**config.mk**
```make
export PLATFORM = ihp-sg13g2
export DESIGN_NAME = fdiv_arbiter
export DESIGN_NICKNAME = d
export VERILOG_FILES = /design/src/rtl/fdiv_arbiter.sv
export SDC_FILE = /design/constraint.sdc
export NUM_CORES = 1
export LEC_CHECK = 0
export ABC_AREA = 1
export CORE_UTILIZATION = 61
export CTS_CLUSTER_SIZE = 7
export DETAILED_ROUTE_END_ITERATION = 8
export DONT_BUFFER_PORTS = 1
export GPL_ROUTABILITY_DRIVEN = 0
export PLACE_DENSITY = 0.82
export SLEW_MARGIN = 20
export SYNTH_ARGS = -nofsm -noshare
export SYNTH_HDL_FRONTEND = slang
export SYNTH_SLANG_ARGS = --single-unit
```
**constraint.sdc**
```tcl
create_clock -name clk -period 1 [get_ports clk]
set_input_delay 0.1 -clock clk [delete_from_list [all_inputs] [get_ports clk]]
set_output_delay 0.1 -clock clk [all_outputs]
set_load 0.02 [all_outputs]
```
**src/rtl/fdiv_arbiter.sv**
```systemverilog
// Round-robin front end sharing one pipelined fdiv among N_REQ requesters.
// Resolves zero/inf/NaN operands locally and returns results in issue order.
module fdiv_arbiter #(
  parameter int N_REQ   = 2,
  parameter int LATENCY = 2
) (
  input  logic                 clk,
  input  logic                 rstn,
  input  logic [N_REQ-1:0]     req_valid,
  output logic [N_REQ-1:0]     req_ready,
  input  logic [32*N_REQ-1:0]  req_x,
  input  logic [32*N_REQ-1:0]  req_y,
  output logic [N_REQ-1:0]     rsp_valid,
  output logic [31:0]          rsp_data,
  output logic [31:0]          div_x,
  output logic [31:0]          div_y,
  input  logic [31:0]          div_res,
  output logic                 busy
);

  localparam int IDW = (N_REQ > 1) ? $clog2(N_REQ) : 1;
  localparam logic [IDW-1:0] LAST_RST = IDW'(N_REQ - 1);

  // Returns {special, value}; exponent 0 is treated as zero (denormals flushed).
  function automatic logic [32:0] classify(input logic [31:0] x, input logic [31:0] y);
    logic s, xz, yz, xi, yi, nan;
    s   = x[31] ^ y[31];
    xz  = (x[30:23] == 8'h00);
    yz  = (y[30:23] == 8'h00);
    xi  = (x[30:23] == 8'hFF) && (x[22:0] == 23'd0);
    yi  = (y[30:23] == 8'hFF) && (y[22:0] == 23'd0);
    nan = ((x[30:23] == 8'hFF) && (x[22:0] != 23'd0)) ||
          ((y[30:23] == 8'hFF) && (y[22:0] != 23'd0));
    if (nan || (xz && yz) || (xi && yi)) classify = {1'b1, 32'h7FC00000};
    else if (yz || xi)                   classify = {1'b1, s, 8'hFF, 23'd0};
    else if (xz || yi)                   classify = {1'b1, s, 31'd0};
    else                                 classify = {1'b0, 32'd0};
  endfunction

  logic [IDW-1:0]   last_q;
  logic [31:0]      x_q, y_q;
  logic             vld_q [LATENCY];
  logic [IDW-1:0]   id_q  [LATENCY];
  logic [N_REQ-1:0] rsp_valid_q, rsp_valid_d;
  logic [31:0]      rsp_data_q, rsp_data_d;

  logic [N_REQ-1:0] gnt;
  logic [IDW-1:0]   gnt_id;
  logic [31:0]      x_sel, y_sel;
  logic             xfer;
  logic             spc_c, spc_last;
  logic [31:0]      sval_c, sval_last;
  logic             busy_c;

  // Stage 0: round-robin grant, search starting just after the last grant
  always_comb begin
    gnt    = '0;
    gnt_id = '0;
    x_sel  = '0;
    y_sel  = '0;
    xfer   = 1'b0;
    for (int off = 1; off <= N_REQ; off++) begin
      for (int i = 0; i < N_REQ; i++) begin
        if (!xfer && rstn && req_valid[i] && (i == (int'(last_q) + off) % N_REQ)) begin
          xfer   = 1'b1;
          gnt[i] = 1'b1;
          gnt_id = IDW'(i);
          x_sel  = req_x[32*i +: 32];
          y_sel  = req_y[32*i +: 32];
        end
      end
    end
  end

  assign req_ready = gnt;
  assign {spc_c, sval_c} = classify(x_q, y_q);

  // Stage 1..LATENCY: special-case result travels with the tag
  generate
    if (LATENCY == 1) begin : g_lat1
      assign spc_last  = spc_c;
      assign sval_last = sval_c;
    end else begin : g_latn
      logic        spc_q  [1:LATENCY-1];
      logic [31:0] sval_q [1:LATENCY-1];
      always_ff @(posedge clk) begin
        spc_q[1]  <= spc_c;
        sval_q[1] <= sval_c;
        for (int k = 2; k < LATENCY; k++) begin
          spc_q[k]  <= spc_q[k-1];
          sval_q[k] <= sval_q[k-1];
        end
      end
      assign spc_last  = spc_q[LATENCY-1];
      assign sval_last = sval_q[LATENCY-1];
    end
  endgenerate

  // Output stage: one-hot response and result selection
  always_comb begin
    rsp_valid_d = '0;
    rsp_data_d  = rsp_data_q;
    if (vld_q[LATENCY-1]) begin
      for (int i = 0; i < N_REQ; i++)
        rsp_valid_d[i] = (id_q[LATENCY-1] == IDW'(i));
      rsp_data_d = spc_last ? sval_last : div_res;
    end
  end

  always_ff @(posedge clk or negedge rstn) begin
    if (!rstn) begin
      last_q      <= LAST_RST;
      x_q         <= '0;
      y_q         <= '0;
      rsp_valid_q <= '0;
      rsp_data_q  <= '0;
      for (int k = 0; k < LATENCY; k++) begin
        vld_q[k] <= 1'b0;
        id_q[k]  <= '0;
      end
    end else begin
      if (xfer) begin
        last_q <= gnt_id;
        x_q    <= x_sel;
        y_q    <= y_sel;
      end
      vld_q[0] <= xfer;
      id_q[0]  <= gnt_id;
      for (int k = 1; k < LATENCY; k++) begin
        vld_q[k] <= vld_q[k-1];
        id_q[k]  <= id_q[k-1];
      end
      rsp_valid_q <= rsp_valid_d;
      rsp_data_q  <= rsp_data_d;
    end
  end

  always_comb begin
    busy_c = |rsp_valid_q;
    for (int k = 0; k < LATENCY; k++)
      busy_c = busy_c | vld_q[k];
  end

  assign div_x     = x_q;
  assign div_y     = y_q;
  assign rsp_valid = rsp_valid_q;
  assign rsp_data  = rsp_data_q;
  assign busy      = busy_c;

endmodule
```
# Word level (Yosys, flattened, before mapping)
# Memories as Yosys holds them, arrays and structs flattened.
# Index checks and enable logic that the tools add are counted.
# W data, S select, Z words.
word_totals:
  register_bits: 103
  latchBits: 0
  ramBits: 33
  mem_bits_ro: 0
  inputBits: 164
  output_inout_bits: 101
  elab_cells: 79
  n_memories: 2
memory_table:
  columns: ["name", "depth", "width", "read_ports", "rd_clocked_by_memory_dff", "wr", "line_no", "rtl"]
  rows:
  - ["g_latn.sval_q", 1, 32, 1, 0, 1, "85", "logic [31:0] sval_q [1:LATENCY-1];"]
  - ["g_latn.spc_q", 1, 1, 1, 0, 1, "84", "logic spc_q [1:LATENCY-1];"]
classes:
  n_addsub: 2
  multipliers: 0
  n_div: 0
  order_cmp: 0
  eq_ne: 4
  shifts: 0
  n_mux: 22
  bitwise: 6
  n_reduce_logical: 34
op_table:
  columns: ["operator", "count"]
  rows:
  - ["$mux W32", 9]
  - ["$mux W33", 3]
  - ["$logic_not A32 Y1", 2]
  - ["$logic_not A23 Y1", 2]
  - ["$reduce_bool A23 Y1", 2]
  - ["$logic_and A1 B1 Y1", 17]
  - ["$eq A8 B8 Y1 const B", 2]
  - ["$logic_not A8 Y1", 2]
  - ["$mux W1", 9]
  - ["$logic_or A1 B1 Y1", 5]
  - ["$eq A2 B2 Y1 const A", 2]
  - ["$logic_not A1 Y1", 3]
  - ["$add A1 B1 Y1 const B", 2]
  - ["$and A1 B1 Y1 const A", 2]
  - ["$mux W2", 1]
  - ["$or A1 B1 Y1", 2]
  - ["$reduce_or A2 Y1", 1]
  - ["$not A1 Y1", 1]
  - ["$xor A1 B1 Y1", 1]

# Logic depth before layout (Yosys ltp)
logic_depth:
  word_depth: 20
  depth_mapped: 10
  depth_no_buf: 10

# Worst setup path after synthesis
# No wires, ideal clock.
synth_timing:
  path_kind: "register to register"
  startpoint: "reg y_q[24] (netlist: div_y[24])"
  endpoint: "mem g_latn.sval_q[1][31]"
  setup_ns: 0.117
  t_arrival_ns: 0.758
  t_required_ns: 0.883
  path_slack_ns: 0.125
  path_stages_with_launch: 10
  n_path_buf: 0
  synth_period_minus_slack_ns: 0.875
  cell_sequence: "dfrbpq_1 > nand2_1 > nor2_1 > nand2_1 > inv_2 > nand3_1 > nand2_1 > nand2_2 > nand2_2 > nor2_1"
synth_via:
  elab_chain_cells: 6
  elab_cells_between_ends: 14
  cone_classes: "1 x eq/ne; 3 x mux; 10 x reduce/logical"
synth_lines:
  columns: ["element", "line_no", "rtl"]
  rows:
  - ["from (decl)", "41", "logic [31:0] x_q, y_q;"]
  - ["from (signal assigned)", "125", "y_q <= y_sel;"]
  - ["$eq A8 B8 Y1", "31, 33", null]
  - ["$logic_and A1 B1 Y1, on equally long branches", "31, 33", null]
  - ["$logic_or A1 B1 Y1, on equally long branches", "36, 32", null]
  - ["$mux W33 or $logic_or A1 B1 Y1 (tied branches)", "36, 34", null]
  - ["$mux W33 or $logic_or A1 B1 Y1 (tied branches)", "35, 34", null]
  - ["$mux W33 *", "34", "if (nan || (xz && yz) || (xi && yi)) classify = {1'b1, 32'h7FC00000};"]
  - ["to (decl)", "85", null]
# Mark *: on every way between the ends. The rest lies on a longest branch, timed or not.

# Worst setup path in the final report
layout_timing:
  startpoint: "reg x_q[29] (netlist: div_x[29])"
  endpoint: "mem g_latn.sval_q[1][31]"
layout_via:
  elab_chain_cells: 6
  elab_cells_between_ends: 14
  cone_classes: "1 x eq/ne; 3 x mux; 10 x reduce/logical"
layout_lines:
  columns: ["element", "line_no", "rtl"]
  rows:
  - ["from (decl)", "41", null]
  - ["from (signal assigned)", "124", "x_q <= x_sel;"]
  - ["$eq A8 B8 Y1", "30, 32", null]
  - ["$logic_and A1 B1 Y1", "32", "nan = ((x[30:23] == 8'hFF) && (x[22:0] != 23'd0)) ||"]
  - ["$logic_or A1 B1 Y1", "32", null]
  - ["$logic_or A1 B1 Y1 (2 in a row)", "34", null]
  - ["$mux W33 *", "34", null]
# Marked as above.

==> reports/qor.txt <==
Nets@finish = 996
DRC violations left = 0
Worst-Margin Slew = 0.274 ns
Synthesized area = 0.00895 sq mm
Clock slew at reported path FFs = 0.04 ns
Seq cells post-synth = 107
First-pass GRT wire length = 40500 um
Final hold vios = 103
Buf/Inv on CP = 0
Max cap viols = 0
Vias in the first global route = 5024
Slowest stage cell, crit path = nor4_1
RSZ-0062 raised after global routing = yes
Storage cell area = 0.00526 sq mm
Tapcell count = 0
I/O pin total = 265
Status = complete, but fails checks
# clock sinks = 107
Area grow syn2layout = 51.7%
CTS Buf Count = 17
Fin Hold WS = -0.135 ns
Syn. warnings = 1
Critical Path Source Type = flip-flop
GRT Util Overall = 15.2%
Max VDD drop = 21600 uV
Violated checks = hold timing, fanout limit, setup timing
Number of vias per cell = 7.41
Share of layout cells above drive strength 1 = 12.5%
Final setup fails = 46
Cell taking the most area after synthesis = dfrbpq_1
Clock Tree Buf Depth = 2
Max-fanout violation count = 1
Cells along the critical path = nor4_1 > nand2_1 > nor2b_1 > nand2_1 > nand2_1 > nor2_1
Static Leakage = 225 nW
Final ANT Viol Nets = 0
Die Wd = 156 um
CP arrival = 1.45 ns
WL final = 36400 um
Worst skew pair latency = 0.34 ns
Crit path required time = 1.20 ns
Initial Utilization = 63.4%
Die Span Y = 156 um
Initial DRC count = 887
Routed WL per cell = 43.6 um
Gate Count Post-Synth = 543
Final Max Tran Viols = 0
Antenna Cells = 0
Die footprint = 0.0244 sq mm
CP top delay family = simple AND/OR/NAND/NOR gates
Hold Path Class = in2async
Root buffer cell = buf_4
Crit path top cell by count = nand2_1
Final setup TNS = -2.50 ns
Max incr delay on CP = 0.27 ns
Initial antenna violation count = 0
Core ar. = 0.0141 sq mm
Final min period = 1.25 ns
Vias = 6185
Largest net degree at the start of global routing = 106
Slew HR = 89.1%
Clock skew = 0.00954 ns
Total gr overflow = 0
Area occupied by multi-input gates = 0.00325 sq mm
Worst setup EP type = flip-flop
Ranking of synthesized cells by area = dfrbpq_1 (59%), nand2_1 (16%), a22oi_1 (7.8%)
Seq/Total Area, Yosys = 58.6%
CTS tree = done
# fillers = 190
Count of different cell masters after synthesis = 28
PD cells = 854 mW/mm^2
Critical-path maximum fanout = 4
Upper clock frequency limit = 0.801 GHz
Top-area cell type share of the netlist area = 58.6%
Final Cycle Share = 125%
Syn avg cell area = 16.5 sq um
H-tree levels = 4
Post-DP HPWL = 16400 um
Drt first pass iters = 5
Num rows = 31
WS Path Type = reg2reg
Final worst slack = -0.248 ns
Port bufs = 0
Tot Pwr = 0.0116 W
==> registers in the layout, indices dropped and copies added, names as in the netlist <==
register / count
rsp_data: 32
div_y: 32
g_latn.sval_q: 3
last_q: 1
id_q: 2
vld_q: 2
div_x: 32
g_latn.spc_q: 1
rsp_valid: 2
==> synth_stat cells <==
library cell	instances
a21o_1	1
a21oi_2	2
a22oi_1	64
and2_1	3
buf_1	12
buf_2	10
buf_4	3
buf_8	6
dfrbpq_1	107
inv_1	27
inv_2	3
nand2_1	199
nand2_2	6
nand2b_1	2
nand3_1	13
nand3b_1	1
nand4_1	1
nor2_1	30
nor2_2	10
nor2b_1	5
nor3_1	3
nor3_2	1
nor4_1	4
o21ai_1	26
or2_1	1
or4_1	1
tiehi	1
xor2_1	1
==> final timing paths <==
path / from / end / slack, ns / cells after the start
worst max-delay path: div_x[29] / g_latn.sval_q[1][31] / -0.25 / 6
worst min-delay path: rstn / div_y[16] / -0.14 / 0
worst max register to register: div_x[29] / g_latn.sval_q[1][31] / -0.25 / 6
worst min register to register: id_q[1] / id_q[0] / 0.20 / 0
max in group asynchronous: rstn / rsp_data[30] / 1.03 / 0
min in group clk: req_valid[0] / id_q[1] / 0.14 / 4
==> metrics by stage <==
stage / instances / util, % / hold slack (ns) / instance area (sq um) / worst slack, ns
after floorplan: 546 / - / 0.184 / 8970 / 0.125
after global placement: 624 / 68.2 / 0.186 / 9630 / -0.00254
after detailed placement: 625 / 68.2 / 0.186 / 9630 / -0.141
after CTS: 784 / 87.5 / -0.109 / 12400 / -0.0277
after global routing: 835 / 96.1 / -0.134 / 13600 / -0.291
final: 835 / 96.1 / -0.135 / 13600 / -0.248
==> layout by cell type (no fill, tap or decap), drive strengths merged <==
master	instances
a21o	1
a21oi	2
a22oi	64
and2	3
buf	154
dfrbpq	107
dlygate4sd3	161
inv	35
nand2	205
nand2b	2
nand3	13
nand3b	1
nand4	1
nor2	40
nor2b	5
nor3	4
nor4	4
o21ai	26
or2	1
or4	1
tiehi	4
xor2	1
==> timing repair <==
item,4_1_cts,5_1_grt
endpoints found under the setup margin,19,68
hold buffers,131,30
pin swaps,11,40
gates resized for setup,20,63
hold endpoints to repair,188,108
setup buffers,7,21
cloned,0,0
==> layout make-up <==
| cell class | instances | area share, % |
|---|---|---|
| Clock inverter | 5 | 0.201 |
| Timing Repair Buffer | 298 | 32.7 |
| Sequential cell | 107 | 38.8 |
| Multi-Input combinational cell | 374 | 23.9 |
| Clock buffer | 17 | 2.89 |
| Inverter | 30 | 1.28 |
| Tie cell | 4 | 0.214 |
==> per-layer routing <==
layer	part of all wire, %	track usage, %	wire length [um]	vias to the layer above
Metal4	16	2.15	5990	24
Metal2	45	41.5	16300	2968
Metal1	-	-	-	2462
Metal3	38	19.8	13800	731
Metal5	1.0	0	378	-
==> worst register-to-register path: stages, from the launching register on <==
cell and delay (ns):
dfrbpq_2 0.21, nor4_1 0.27, nand2_1 0.25, nor2b_1 0.14
nand2_1 0.08, nand2_1 0.06, nor2_1 0.09
==> power breakdown <==
group	internal (W)	switching (W)
Sequential	0.00649	0.000491
Combinational	0.00101	0.00123
Clock	0.00123	0.00114
Total	0.00872	0.00287
==> cells by family (layout without fill, tap and decap cells) <==
group                  count (synthesis)  in the layout  share of synthesized area, %
other                                  1              4                        0.0811
XOR/XNOR                               1              1                         0.162
AND/OR/NAND/NOR                      280            280                          24.4
buffers and inverters                 61            350                          5.94
AO/OA/AOI/OAI                         93             93                          10.9
flip-flops                           107            107                          58.6
No activity file was read; power rests on OpenSTA's default activity.
